--- src/rtl/button_conditioner_if.sv ---
// Button bus shared by the conditioner and its consumer.
// Raw levels flow in; debounced level and event pulses flow out.
interface button_conditioner_if #(
    parameter int NUM_CH = 5
);
    logic [NUM_CH-1:0] noisy_in;
    logic [NUM_CH-1:0] clean_out;
    logic [NUM_CH-1:0] rise_out;
    logic [NUM_CH-1:0] fall_out;
    logic [NUM_CH-1:0] repeat_out;

    modport master (
        output noisy_in,
        input  clean_out,
        input  rise_out,
        input  fall_out,
        input  repeat_out
    );

    modport slave (
        input  noisy_in,
        output clean_out,
        output rise_out,
        output fall_out,
        output repeat_out
    );
endinterface

--- src/rtl/button_conditioner.sv ---
// Multi-channel pushbutton conditioner: sync, debounce, edge pulses
// and hold-to-repeat, one independent lane per button.
module button_conditioner #(
    parameter int                NUM_CH          = 5,
    parameter int                DEBOUNCE_CYCLES = 1000000,
    parameter int                REPEAT_DELAY    = 25000000,
    parameter int                REPEAT_PERIOD   = 6500000,
    parameter logic [NUM_CH-1:0] REPEAT_EN       = 5'b11110
) (
    input logic                 clock_in,
    input logic                 reset_in,
    button_conditioner_if.slave bus
);
    localparam int CW   = $clog2(DEBOUNCE_CYCLES + 1);
    localparam int RMAX = (REPEAT_DELAY > REPEAT_PERIOD) ?
                          REPEAT_DELAY : REPEAT_PERIOD;
    localparam int TW   = $clog2(RMAX);

    localparam logic [CW-1:0] CNT_MAX = CW'(DEBOUNCE_CYCLES);
    localparam logic [TW-1:0] DLY_END = TW'(REPEAT_DELAY - 1);
    localparam logic [TW-1:0] PER_END = TW'(REPEAT_PERIOD - 1);

    typedef enum logic [1:0] {
        IDLE,
        DELAY,
        REPEAT
    } state_e;

    for (genvar i = 0; i < NUM_CH; i++) begin : g_ch
        logic          s1_q, s2_q;
        logic          samp_q, samp_d;
        logic          clean_q, clean_d;
        logic [CW-1:0] cnt_q, cnt_d;
        logic          rise_d, fall_d, rep_d;
        logic          rise_q, fall_q, rep_q;
        state_e        state_q, state_d;
        logic [TW-1:0] tmr_q, tmr_d;

        // Any change at s2 restarts the stability count.
        always_comb begin
            samp_d  = samp_q;
            cnt_d   = cnt_q;
            clean_d = clean_q;
            if (s2_q != samp_q) begin
                samp_d = s2_q;
                cnt_d  = '0;
            end else if (cnt_q == CNT_MAX) begin
                clean_d = samp_q;
            end else begin
                cnt_d = cnt_q + 1'b1;
            end
        end

        assign rise_d = clean_d & ~clean_q;
        assign fall_d = ~clean_d & clean_q;

        always_comb begin
            state_d = state_q;
            tmr_d   = tmr_q;
            if (!clean_d) begin
                state_d = IDLE;
                tmr_d   = '0;
            end else begin
                unique case (state_q)
                    IDLE: begin
                        if (rise_d && REPEAT_EN[i]) begin
                            state_d = DELAY;
                            tmr_d   = '0;
                        end
                    end
                    DELAY: begin
                        if (tmr_q == DLY_END) begin
                            state_d = REPEAT;
                            tmr_d   = '0;
                        end else begin
                            tmr_d = tmr_q + 1'b1;
                        end
                    end
                    REPEAT: begin
                        if (tmr_q == PER_END) tmr_d = '0;
                        else tmr_d = tmr_q + 1'b1;
                    end
                    default: begin
                        state_d = IDLE;
                        tmr_d   = '0;
                    end
                endcase
            end
        end

        always_comb begin
            rep_d = 1'b0;
            if (clean_d) begin
                unique case (state_q)
                    IDLE:    rep_d = rise_d;
                    DELAY:   rep_d = (tmr_q == DLY_END);
                    REPEAT:  rep_d = (tmr_q == PER_END);
                    default: rep_d = 1'b0;
                endcase
            end
        end

        always_ff @(posedge clock_in) begin
            if (reset_in) begin
                s1_q    <= 1'b0;
                s2_q    <= 1'b0;
                samp_q  <= 1'b0;
                cnt_q   <= '0;
                clean_q <= 1'b0;
                rise_q  <= 1'b0;
                fall_q  <= 1'b0;
                rep_q   <= 1'b0;
                state_q <= IDLE;
                tmr_q   <= '0;
            end else begin
                s1_q    <= bus.noisy_in[i];
                s2_q    <= s1_q;
                samp_q  <= samp_d;
                cnt_q   <= cnt_d;
                clean_q <= clean_d;
                rise_q  <= rise_d;
                fall_q  <= fall_d;
                rep_q   <= rep_d;
                state_q <= state_d;
                tmr_q   <= tmr_d;
            end
        end

        assign bus.clean_out[i]  = clean_q;
        assign bus.rise_out[i]   = rise_q;
        assign bus.fall_out[i]   = fall_q;
        assign bus.repeat_out[i] = rep_q;
    end
endmodule
--- src/flat_wrapper.sv ---
// flat-port wrapper written by rule: the top's interface ports become plain ports
module button_conditioner_flat 
#(
    parameter int                NUM_CH          = 5,
    parameter int                DEBOUNCE_CYCLES = 1000000,
    parameter int                REPEAT_DELAY    = 25000000,
    parameter int                REPEAT_PERIOD   = 6500000,
    parameter logic [NUM_CH-1:0] REPEAT_EN       = 5'b11110
)
  (clock_in, reset_in, bus_noisy_in, bus_clean_out, bus_rise_out, bus_fall_out, bus_repeat_out);
  button_conditioner_if #(.NUM_CH(NUM_CH)) bus_i ();
  input logic clock_in;
  input logic reset_in;
  input wire logic [$bits(bus_i.noisy_in)-1:0] bus_noisy_in;
  output wire logic [$bits(bus_i.clean_out)-1:0] bus_clean_out;
  output wire logic [$bits(bus_i.rise_out)-1:0] bus_rise_out;
  output wire logic [$bits(bus_i.fall_out)-1:0] bus_fall_out;
  output wire logic [$bits(bus_i.repeat_out)-1:0] bus_repeat_out;
  assign bus_i.noisy_in = bus_noisy_in;
  assign bus_clean_out = bus_i.clean_out;
  assign bus_rise_out = bus_i.rise_out;
  assign bus_fall_out = bus_i.fall_out;
  assign bus_repeat_out = bus_i.repeat_out;
  button_conditioner #(.NUM_CH(NUM_CH), .DEBOUNCE_CYCLES(DEBOUNCE_CYCLES), .REPEAT_DELAY(REPEAT_DELAY), .REPEAT_PERIOD(REPEAT_PERIOD), .REPEAT_EN(REPEAT_EN)) u_core (.clock_in(clock_in), .reset_in(reset_in), .bus(bus_i));
endmodule
--- config.mk ---
export PLATFORM = ihp-sg13g2
export DESIGN_NAME = button_conditioner_flat
export DESIGN_NICKNAME = d
export VERILOG_FILES = /design/src/rtl/button_conditioner_if.sv /design/src/rtl/button_conditioner.sv /design/src/flat_wrapper.sv
export SDC_FILE = /design/constraint.sdc
export NUM_CORES = 1
export LEC_CHECK = 0
export BUFFER_PORTS_ARGS = -buffer_cell sg13g2_buf_4
export CELL_PAD_IN_SITES_DETAIL_PLACEMENT = 1
export CELL_PAD_IN_SITES_GLOBAL_PLACEMENT = 1
export CORE_MARGIN = 22
export CORE_UTILIZATION = 51
export CTS_CLUSTER_DIAMETER = 30
export CTS_CLUSTER_SIZE = 4
export DETAILED_ROUTE_END_ITERATION = 7
export PLACE_DENSITY_LB_ADDON = 0.1
export SLEW_MARGIN = 30
export SYNTH_ARGS = -nofsm -noshare
export SYNTH_HDL_FRONTEND = slang
export SYNTH_SLANG_ARGS = --single-unit
--- constraint.sdc ---
create_clock -name clock_in -period 1.7 [get_ports clock_in]
set_input_delay 0.34 -clock clock_in [delete_from_list [all_inputs] [get_ports clock_in]]
set_output_delay 0.34 -clock clock_in [all_outputs]
set_load 0.05 [all_outputs]
--- ihp-sg13g2_excerpts/config.mk ---
# Some lines of ihp-sg13g2/config.mk
# The design's config.mk overrides what is set with ?=.
export DONT_USE_CELLS += \
sg13g2_lgcp_1 \
sg13g2_sighold \
sg13g2_slgcp_1 \
sg13g2_dfrbp_2
export IO_PLACER_V ?= Metal2
export IO_PLACER_H ?= Metal3
export CORE_MARGIN ?= 17.5
export PLACE_DENSITY ?= 0.65
export MIN_ROUTING_LAYER    ?= Metal2
export MAX_ROUTING_LAYER    ?= Metal5
--- ihp-sg13g2_excerpts/tech.lef ---
# Some lines of ihp-sg13g2/lef/sg13g2_tech.lef
LAYER Metal2
  TYPE ROUTING ;
  DIRECTION VERTICAL ;
  PITCH 0.48 ;
  WIDTH 0.20 ;
END Metal2
LAYER Metal3
  TYPE ROUTING ;
  DIRECTION HORIZONTAL ;
  PITCH 0.42 ;
  WIDTH 0.20 ;
END Metal3
LAYER Metal4
  TYPE ROUTING ;
  DIRECTION VERTICAL ;
  PITCH 0.48 ;
  WIDTH 0.20 ;
END Metal4
LAYER Metal5
  TYPE ROUTING ;
  DIRECTION HORIZONTAL ;
  PITCH 0.42 ;
  WIDTH 0.20 ;
END Metal5
# Some lines of ihp-sg13g2/lef/sg13g2_stdcell.lef
SITE CoreSite
  CLASS CORE ;
  SIZE 0.48 BY 3.78 ;
END CoreSite
--- ihp-sg13g2_excerpts/setRC.tcl ---
# Some lines of ihp-sg13g2/setRC.tcl
# kohm/um and pF/um, for estimates until the routed wires are extracted.
set_layer_rc -layer Metal2 -resistance 2.53519E-03 -capacitance 1.69121E-04
set_layer_rc -layer Metal3 -resistance 1.54329E-03 -capacitance 1.82832E-04
set_layer_rc -layer Metal4 -resistance 6.31424E-04 -capacitance 1.66454E-04
set_layer_rc -layer Metal5 -resistance 6.84051E-04 -capacitance 8.57431E-05
set_wire_rc -signal -resistance 2.07259E-03 -capacitance 1.73072E-04
set_wire_rc -clock -resistance 2.48603E-03 -capacitance 1.44812E-04
--- ihp-sg13g2_excerpts/cells.lib ---
/* An excerpt, not the whole library; the values are those that the flow read. Cells: for some kinds
   of gate, the type with the most total area after synthesis of run 1. It also covers part of the
   worst setup path after synthesis of run 1. Some of that path's arcs have their delay table, with
   only the index points near the path's slews and loads. Where several tables fit an arc's edges,
   the slowest sets its delay; tables that set no delay on this path are left out. Further tables
   are examples, with their first few index points only. Other cells, attributes and tables are
   omitted. */
/* ihp-sg13g2/lib/sg13g2_stdcell_typ_1p20V_25C.lib */
library (sg13g2_stdcell_typ_1p20V_25C) {
  delay_model : table_lookup;
  capacitive_load_unit (1,pf);
  leakage_power_unit : "1pW";
  time_unit : "1ns";
  voltage_unit : "1V";
  nom_temperature : 25;
  nom_voltage : 1.2;
  operating_conditions (sg13g2_stdcell_typ_1p20V_25C) {
    process : 1;
    temperature : 25;
    voltage : 1.2;
  }
  power_lut_template (POWER_7x7ds1) {
    variable_1 : input_transition_time;
    variable_2 : total_output_net_capacitance;
  }
  lu_table_template (TIMING_DELAY_7x7ds1) {
    variable_1 : input_net_transition;
    variable_2 : total_output_net_capacitance;
  }
  power_lut_template (passive_POWER_7x1ds1) {
    variable_1 : input_transition_time;
  }
  cell (sg13g2_a221oi_1) {
    area : 14.5152;
    pin (Y) {
      direction : "output";
      function : "!((A1*A2)+(B1*B2)+C1)";
      max_capacitance : 0.3;
      timing () {
        related_pin : "C1";
        timing_sense : negative_unate;
        timing_type : combinational;
        when : "(!A1 * !A2 * B1 * !B2)";
        cell_fall (TIMING_DELAY_7x7ds1) {
          index_1 ("0.0186, 0.0966, 0.174");
          index_2 ("0.001, 0.0234");
          values ( \
            "0.0251661, 0.0766591", \
            "0.0502462, 0.123242", \
            "0.0637931, 0.158347" \
          );
        }
      }
    }
    pin (A1) {
      direction : "input";
      capacitance : 0.00296655;
    }
    pin (A2) {
      direction : "input";
      capacitance : 0.00300247;
    }
    pin (B1) {
      direction : "input";
      capacitance : 0.00292453;
    }
    pin (B2) {
      direction : "input";
      capacitance : 0.00302059;
    }
    pin (C1) {
      direction : "input";
      capacitance : 0.0028559;
    }
  }
  cell (sg13g2_buf_2) {
    area : 9.072;
    pin (X) {
      direction : "output";
      function : "A";
      max_capacitance : 0.6;
      timing () {
        related_pin : "A";
        timing_sense : positive_unate;
        timing_type : combinational;
        cell_fall (TIMING_DELAY_7x7ds1) {
          index_1 ("0.0186, 0.0966");
          index_2 ("0.001, 0.0468");
          values ( \
            "0.0610477, 0.122568", \
            "0.0973287, 0.160149" \
          );
        }
      }
    }
    pin (A) {
      direction : "input";
      capacitance : 0.00261926;
    }
  }
  cell (sg13g2_dfrbpq_1) {
    area : 48.9888;
    cell_leakage_power : 510.516;
    pin (Q) {
      direction : "output";
      function : "IQ";
      max_capacitance : 0.3;
      timing () {
        related_pin : "CLK";
        timing_sense : non_unate;
        timing_type : rising_edge;
        cell_fall (TIMING_DELAY_7x7ds1) {
          index_1 ("0.0186, 0.0966, 0.174");
          index_2 ("0.001, 0.0234");
          values ( \
            "0.154285, 0.209118", \
            "0.191894, 0.246853", \
            "0.217177, 0.272107" \
          );
        }
      }
    }
    pin (CLK) {
      direction : "input";
      capacitance : 0.00276968;
      internal_power () {
        rise_power (passive_POWER_7x1ds1) {
          index_1 ("0.0186, 0.0966");
          values ( \
            "0.0110468, 0.0106605" \
          );
        }
      }
    }
    pin (D) {
      direction : "input";
      capacitance : 0.00141962;
    }
    pin (RESET_B) {
      direction : "input";
      capacitance : 0.00508666;
    }
    ff (IQ,IQN) {
      clear : "RESET_B'";
      clocked_on : "CLK";
      next_state : "D";
    }
  }
  cell (sg13g2_nand4_1) {
    area : 10.8864;
    pin (Y) {
      direction : "output";
      function : "!(A*B*C*D)";
      max_capacitance : 0.3;
      timing () {
        related_pin : "D";
        timing_sense : negative_unate;
        timing_type : combinational;
        cell_fall (TIMING_DELAY_7x7ds1) {
          index_1 ("0.0186, 0.0966");
          index_2 ("0.001, 0.0234, 0.039");
          values ( \
            "0.0829563, 0.26089, 0.383439", \
            "0.108794, 0.289985, 0.412895" \
          );
        }
      }
    }
    pin (A) {
      direction : "input";
      capacitance : 0.00287103;
    }
    pin (B) {
      direction : "input";
      capacitance : 0.00301034;
    }
    pin (C) {
      direction : "input";
      capacitance : 0.00302907;
    }
    pin (D) {
      direction : "input";
      capacitance : 0.00299934;
    }
  }
  cell (sg13g2_nor2_1) {
    area : 7.2576;
    cell_leakage_power : 82.9235;
    pin (Y) {
      direction : "output";
      function : "!(A+B)";
      max_capacitance : 0.3;
      internal_power () {
        related_pin : "B";
        rise_power (POWER_7x7ds1) {
          index_1 ("0.0186, 0.0966, 0.174");
          index_2 ("0.001, 0.0234");
          values ( \
            "0.00214703, 0.00254861", \
            "0.00206685, 0.00230515", \
            "0.00221496, 0.00228389" \
          );
        }
      }
    }
    pin (A) {
      direction : "input";
      capacitance : 0.00304068;
    }
    pin (B) {
      direction : "input";
      capacitance : 0.00291906;
    }
  }
  cell (sg13g2_or2_2) {
    area : 10.8864;
    pin (X) {
      direction : "output";
      function : "(A+B)";
      max_capacitance : 0.6;
      timing () {
        related_pin : "B";
        timing_sense : positive_unate;
        timing_type : combinational;
        cell_rise (TIMING_DELAY_7x7ds1) {
          index_1 ("0.0966, 0.174, 0.3294");
          index_2 ("0.001, 0.0468, 0.078");
          values ( \
            "0.102294, 0.174421, 0.217997", \
            "0.128469, 0.202712, 0.246251", \
            "0.166148, 0.244875, 0.288163" \
          );
        }
      }
    }
    pin (A) {
      direction : "input";
      capacitance : 0.00245609;
    }
    pin (B) {
      direction : "input";
      capacitance : 0.00228363;
    }
  }
  cell (sg13g2_xor2_1) {
    area : 14.5152;
    cell_leakage_power : 184.817;
    pin (X) {
      direction : "output";
      function : "(A^B)";
      max_capacitance : 0.3;
    }
    pin (A) {
      direction : "input";
      capacitance : 0.00574527;
    }
    pin (B) {
      direction : "input";
      capacitance : 0.00513561;
    }
  }
}
The excerpt's cells in the synthesized netlist of run 1
instances and area
  cell type         count  area (um2)
  dfrbpq_1          243    11904.3
  nor2_1            183    1328.1
  xor2_1            88     1277.3
  nand4_1           77     838.3
  buf_2             28     254.0
  a221oi_1          17     246.8
  or2_2             1      10.9
  other types (28)  903    8752.4
  all cells         1540   24612.1

Slew, load and delay along the worst setup path after synthesis of run 1
Ideal clock, no wire load.

launch
  path kind = register to register
  launch clock arrival = 0.0000 ns

arcs
  cell type  arc     edges       input transition (ns)  output load (pF)  cell delay (ns)  output arrival (ns)
  dfrbpq_1   CLK->Q  rise->fall  0.0000                 0.0084            0.1635           0.1635
  buf_8      A->X    fall->fall  0.0358                 0.0226            0.0788           0.2423
  nor4_2     A->Y    fall->rise  0.0246                 0.0031            0.1259           0.3682
  nand4_1    D->Y    rise->fall  0.0917                 0.0142            0.2138           0.5820
  or3_2      B->X    fall->fall  0.1921                 0.0026            0.2223           0.8042
  buf_2      A->X    fall->fall  0.0423                 0.0117            0.0866           0.8908
  a221oi_1   A2->Y   fall->rise  0.0320                 0.0081            0.1870           1.0779
  or2_2      B->X    rise->rise  0.1775                 0.0059            0.1373           1.2152
  a221oi_1   C1->Y   rise->fall  0.0334                 0.0014            0.0310           1.2461

at the end point
  arrival time = 1.2461 ns
  data required time = 1.5610 ns
  setup slack = 0.3148 ns

==> impl_results.md, run 1 <==
- Post-synth top cells: dfrbpq_1, nor2_1, buf_1
- WL Metal2: 28,700 um
- Average size of a mapped cell: 16.0 um^2
- Die span in x: 264 um
- Comb pwr share: 1.0%
- Worst slew margin: 84.1%
- Routed via count: 11,200
- Layout Skew: 0.00994 ns
- Pins Over Slew Limit: 0
- Routability cong.: 0.464
- Leak: 1010 nW
- First-pass GRT wire length: 78,500 um
- R2R setup slack: 0.1 ns
- Worst endpoint required time: 1.95 ns
- Pwr Density: 659 nW/um^2
- VDD IR max: 15.4 mV
- Synth Warn #: 1
- Outcome: finished with violations
- PortBufs: 26
- # DRC: 0
- Clk root buf: buf_8
- Sequential power share: 37.7%
- Core ar.: 47,300 um^2
- WL final: 48,300 um
- Crit Path Category: flop to flop
- Min-Delay Startpoint: bus_noisy_in[1]
- Total GRT Usage: 9.30%
- Fin nets: 1,851
- Final Hold Fails: 0
- Post-route clock period utilization: 94.2%
- Routed length per instance: 25.4 um
- First-pass detailed-route iteration total: 4
- Synth-to-Final Area Change: 28.2%
- Max clock buf depth: 3
- Max-fanout violation count: 1
- Fmax: 625 MHz
- Count leader, synth: dfrbpq_1
- Failing checks: fanout limit
- Crit-path max FO: 6
- Layout cell share with drive strength beyond 1: 10.2%
- # rows: 57
- Synth Instances: 1,540
- Least-Margin Pin Slew: 0.399 ns
- CTS tree: built
- Antenna violations before repair: 0
- Worst EP arrival: 1.85 ns
- Number of global-route vias before repair: 11,800
- Synth cell types: 35
- Tapcell count: 0
- Synthesized flop and latch total: 243
- Top post-synthesis cells by area: dfrbpq_1, nor2_1, xor2_1, xnor2_1, a21oi_1
- Post-layout min period: 1.60 ns
- Vias per cell: 5.90
- Pwr Total: 20.8 mW
- Crit-path slowest cell: dfrbpq_1
- Final ANT Viol Nets: 0
- Fin util: 66.8%
- Netlist Area Pre-Place: 24,600 um^2
- Area leader, netlist: dfrbpq_1
- Top FF cell, synth: dfrbpq_1
- Grt ovf: 0
- Drt initial violations: 506
- Register area share after synthesis: 48.4%
- Die Ht: 264 um
- Reg2reg path depth: 7
- Switch share: 15.8%
- Largest net degree at the start of global routing: 17
- Cts hold-fix bufs: 0
- Net Sw Power: 3.30 mW
- Clk sinks: 243
- Initial Util: 52.1%
- Metal4 WL post-DR: 1120 um
- Maxcap violations: 0
- CP Launch Type: flop
- CTS clk-pin slew, worst paths: 0.02 ns
- CTS H-tree lvls: 4
- CP most frequent cell: nand4_1
- Routed wl Metal3: 18,600 um
- Setup Viol. Count Final: 0
- Top routing layer in use: Metal4
- R2R Path End: u_core.g_ch[4].cnt_q[19]$_SDFFE_PP0N_
- HPWL after DPL: 31,500 um
- Ant diodes: 0
- Hold WC Path Type: input port to flop
- Max stage delay on crit path: 0.26 ns
- Crit path to: u_core.g_ch[4].cnt_q[19]$_SDFFE_PP0N_
- Reg-to-Reg Start: u_core.g_ch[4].cnt_q[0]$_SDFFE_PP0N_
- Total CTS buffers: 98
- Later-pin clock latency in the skew report: 0.41 ns
- Die area: 69,500 um^2
- # IOs: 27
- Worst Setup End Kind: flop
- Post-synth top area share: 48.4%
- Critical path cell sequence: and4_1, nand4_1, buf_2, nor3_2, nand4_1, or3_1, a21oi_1
- Cell Int Power: 17.5 mW
- Clk pwr share: 61.3%
- CP Launch Point: u_core.g_ch[4].cnt_q[0]$_SDFFE_PP0N_
==> worst max-delay path: cells and delay by family, from the launching register on <==
| kind | cells | cell delay (ns) |
|---|---|---|
| buffers and inverters | 1 | 0.12 |
| flip-flops | 1 | 0.26 |
| AND/OR/NAND/NOR | 5 | 0.95 |
| AO/OA/AOI/OAI | 1 | 0.13 |
==> how the worst min path moves through the flow <==
stage                     cells after the start                              to  slack [ns]
after global routing                          2  u_core.g_ch[0].s1_q$_SDFF_PP0_        0.05
after CTS                                     2  u_core.g_ch[0].s1_q$_SDFF_PP0_        0.06
after global placement                        1  u_core.g_ch[0].s2_q$_SDFF_PP0_        0.25
after detailed placement                      1  u_core.g_ch[0].s2_q$_SDFF_PP0_        0.25
final                                         2  u_core.g_ch[1].s1_q$_SDFF_PP0_        0.09
after floorplan                               1  u_core.g_ch[0].s2_q$_SDFF_PP0_        0.25
==> metrics by stage <==
step                area (um^2)  setup slack [ns]  std cells  hold WS [ns]  TNS (ns)
global route              31600           -0.0286       1900        0.0472    -0.137
floorplan                 26400             0.315       1782         0.246         0
global placement          26100             0.137       1735         0.250         0
finish                    31600            0.0990       1900        0.0913         0
detailed placement        26100            0.0575       1735         0.252         0
CTS                       31400            0.0135       1891        0.0571         0
==> power groups by stage <==
stage               registers, mW  clock network, mW  logic [mW]
floorplan                    7.87                  0       0.164
global placement             7.88                  0       0.182
detailed placement           7.89                  0       0.186
CTS                          7.84               12.8       0.195
global route                 7.84               13.1       0.243
finish                       7.84               12.8       0.211
==> cell usage in the layout, fill, tap and decap left out, drive strengths merged <==
cell type / n
nand3: 68
and2: 81
or3: 19
a21oi: 94
inv: 100
tiehi: 243
nand3b: 14
and3: 25
nor2: 184
and4: 25
dfrbpq: 243
a21o: 8
xnor2: 69
a22oi: 7
nand2: 87
buf: 223
nor4: 44
nand4: 77
xor2: 88
a221oi: 17
or4: 11
nor2b: 37
nand2b: 21
mux2: 2
nor3: 38
o21ai: 58
or2: 17
==> layout make-up <==
| class | count | area, um^2 |
|---|---|---|
| fill | 2882 | 15700 |
| sequential | 243 | 11900 |
| multi-input combinational | 1091 | 11200 |
| clock buffer | 113 | 5100 |
| tie | 243 | 1760 |
| timing repair buffer | 110 | 1040 |
| inverter | 57 | 310 |
| clock inverter | 43 | 276 |
==> cell families after synthesis <==
logic type	after synthesis	share of synthesized area, %
XOR/XNOR	157	9.26
AND/OR/NAND/NOR	748	28.6
buffers and inverters	205	6.30
AO/OA/AOI/OAI	184	7.33
flip-flops	243	48.4
multiplexers	2	0.147
other	1	0.0295
==> repair_timing <==
item | CTS | global route
gates resized for setup | 0 | 4
setup buffers | 0 | 9
endpoints found under the setup margin | 0 | 55
hold endpoints to repair | 0 | 0
==> per-layer routing <==
metal	GRT usage (%)	up-vias
Metal1	-	5848
Metal5	0	-
Metal2	25.8	5170
Metal3	12.7	201
Metal4	0.0688	0
==> registers in the layout (all words and copies together), names as in the netlist <==
register	count
u_core.g_ch.clean_q	5
u_core.g_ch.rise_q	5
u_core.g_ch.s2_q	5
u_core.g_ch.samp_q	5
u_core.g_ch.state_q	8
u_core.g_ch.fall_q	5
u_core.g_ch.tmr_q	100
u_core.g_ch.s1_q	5
u_core.g_ch.rep_q	5
u_core.g_ch.cnt_q	100
Power figures use the tool's default switching activity.
==> inputs of run 2 (changes only) <==
RECOVER_POWER = 100   (was default)
clock period = 1.6 ns   (was 1.7 ns; I/O delays follow)
==> run 2 against run 1 <==
Compared with the run above: the run ends with fanout limit, setup timing unresolved; utilization rose by 1.1 points; critical path depth increased by 2; non-clock buffer count grew 57; global-route usage is 0.44 points higher; final cell count is 3.5% higher; flip-flop and latch count stayed put; final area increased by 1.7%; register-to-register slack worse by 0.13 ns; combinational power is 13% higher; sequential power up 6.1%; clock-buffer cell count grew 1; sequential share of layout area down 0.60 points.
==> impl_results.md, run 2 (synthesis gave the netlist of run 1 again) <==
- Vias per cell: 6.09
- Worst endpoint required time: 1.87 ns
- # rows: 57
- Max-fanout violation count: 1
- CTS clk-pin slew, worst paths: 0.02 ns
- Max clock buf depth: 3
- Post-route clock period utilization: 102%
- Final setup margin: -0.0307 ns
- Leak: 964 nW
- Tapcell count: 0
- Setup Total Neg Slack: -0.0845 ns
- Total CTS buffers: 100
- Top Registers: u_core.g_ch.cnt_q (100), u_core.g_ch.tmr_q (100), u_core.g_ch.state_q (8)
- Final Hold Fails: 0
- Largest net degree at the start of global routing: 17
- Placement Cell Area: 26,300 um^2
- PortBufs: 26
- Pins Over Slew Limit: 0
- Post-layout min period: 1.63 ns
- Least-Margin Pin Slew: 0.367 ns
- Commonest non-fill, non-tap cell in the layout: tiehi
- Hold WC Path Type: input port to flop
- Worst Setup End Kind: flop
- Routed length per instance: 27.4 um
- Fin util: 67.9%
- CTS tree: built
- Outcome: finished with violations
- Synth-to-Final Area Change: 30.4%
- Setup Viol. Count Final: 3
- Routability cong.: 0.462
- Number of global-route vias before repair: 12,200
- Grt ovf: 0
- Final Instance Area: 32,100 um^2
- Die Ht: 264 um
- Pwr Density: 696 nW/um^2
- Drt initial violations: 697
- # DRC: 0
- Core ar.: 47,300 um^2
- WL final: 53,900 um
- Initial Util: 52.1%
- Highest-count cells in the layout ignoring fill and taps: tiehi, dfrbpq_1, nor2_1
- Fmax: 613 MHz
- FF+latch area: 11,900 um^2
- Area of the multi-input gates: 11,200 um^2
- CTS H-tree lvls: 4
- RSZ-0062 raised after global routing: yes
- Layout cell share with drive strength beyond 1: 10.9%
- Clk sinks: 243
- Fin nets: 1,910
- Hold WS: 0.0731 ns
- Failing checks: fanout limit, setup timing
- Place WS: 0.00386 ns
- Antenna violations before repair: 0
- CP Launch Type: flop
- First-pass detailed-route iteration total: 4
- Total GRT Usage: 9.74%
- # IOs: 27
- VDD IR max: 25.6 mV
- Layout Skew: 0.0101 ns
- Die area: 69,500 um^2
- Dpl cells: 1,768
- Later-pin clock latency in the skew report: 0.40 ns
- Ant diodes: 0
- Worst EP arrival: 1.90 ns
- Clk root buf: buf_8
- HPWL after DPL: 32,400 um
- Crit Path Category: flop to flop
- Worst slew margin: 85.4%
- First-pass GRT wire length: 82,100 um
- Crit-path max FO: 8
- Maxcap violations: 0
- FILL cells: 2,895
- Pwr Total: 22.3 mW
- Routed via count: 12,000
- Cts hold-fix bufs: 0
- Die span in x: 264 um
- Final ANT Viol Nets: 0
- Fin cells: 1,966
==> run 2: cell count changes in the layout (fill, tap and decap cells not counted), moves of 6 or more <==
cell,delta
dfrbpq_2,+6
dfrbpq_1,-6
buf_4,-8
inv_1,+6
buf_1,+56
buf_2,+7
==> run 2: final timing paths <==
path / startpoint / endpoint / slack [ns] / depth (start not counted)
worst max-delay path: u_core.g_ch[1].cnt_q[1]$_SDFFE_PP0N_ / u_core.g_ch[1].tmr_q[4]$_SDFFE_PP0P_ / -0.03 / 9
worst min-delay path: bus_noisy_in[4] / u_core.g_ch[4].s1_q$_SDFF_PP0_ / 0.07 / 2
worst max register to register: u_core.g_ch[1].cnt_q[1]$_SDFFE_PP0N_ / u_core.g_ch[1].tmr_q[4]$_SDFFE_PP0P_ / -0.03 / 9
worst min register to register: u_core.g_ch[3].s1_q$_SDFF_PP0_ / u_core.g_ch[3].s2_q$_SDFF_PP0_ / 0.25 / 1
==> run 2: area by class of cell <==
| cell class | instances | area share, % |
|---|---|---|
| tie cells | 243 | 5.49 |
| flip-flops and latches | 243 | 37.1 |
| repair buffers | 167 | 4.48 |
| inverters | 57 | 0.966 |
| clock inverters | 51 | 1.01 |
| clock buffers | 114 | 16.0 |
| multi-input cells | 1091 | 35.0 |
==> run 2: critical path, stage by stage (launching register included) <==
cell      delay [ns]
dfrbpq_1        0.18
buf_1           0.12
nor4_1          0.22
nand2_1         0.17
buf_1           0.11
o21ai_1         0.15
and3_1          0.18
buf_1           0.19
buf_1           0.14
a21oi_1         0.04
==> run 2: report_power, final <==
part / total [mW] / switching, mW / internal (mW)
Combinational: 0.239 / 0.178 / 0.0609
Sequential: 8.32 / 0.0298 / 8.29
Clock: 13.8 / 3.45 / 10.3
Total: 22.3 / 3.66 / 18.7
==> run 2: metal layers <==
metal / vias to the layer above / routed length (um) / track usage, %
Metal3: 313 / 20000 / 13.1
Metal5: - / 0 / 0
Metal1: 5981 / - / -
Metal2: 5674 / 31800 / 27.0
Metal4: 0 / 2010 / 0.401
==> run 2: what timing repair did <==
| item | in CTS | in global routing |
|---|---|---|
| setup buffers | 6 | 27 |
| cloned | 0 | 0 |
| gates resized for setup | 2 | 31 |
| pin swaps | 8 | 27 |
| setup endpoints to repair | 43 | 85 |
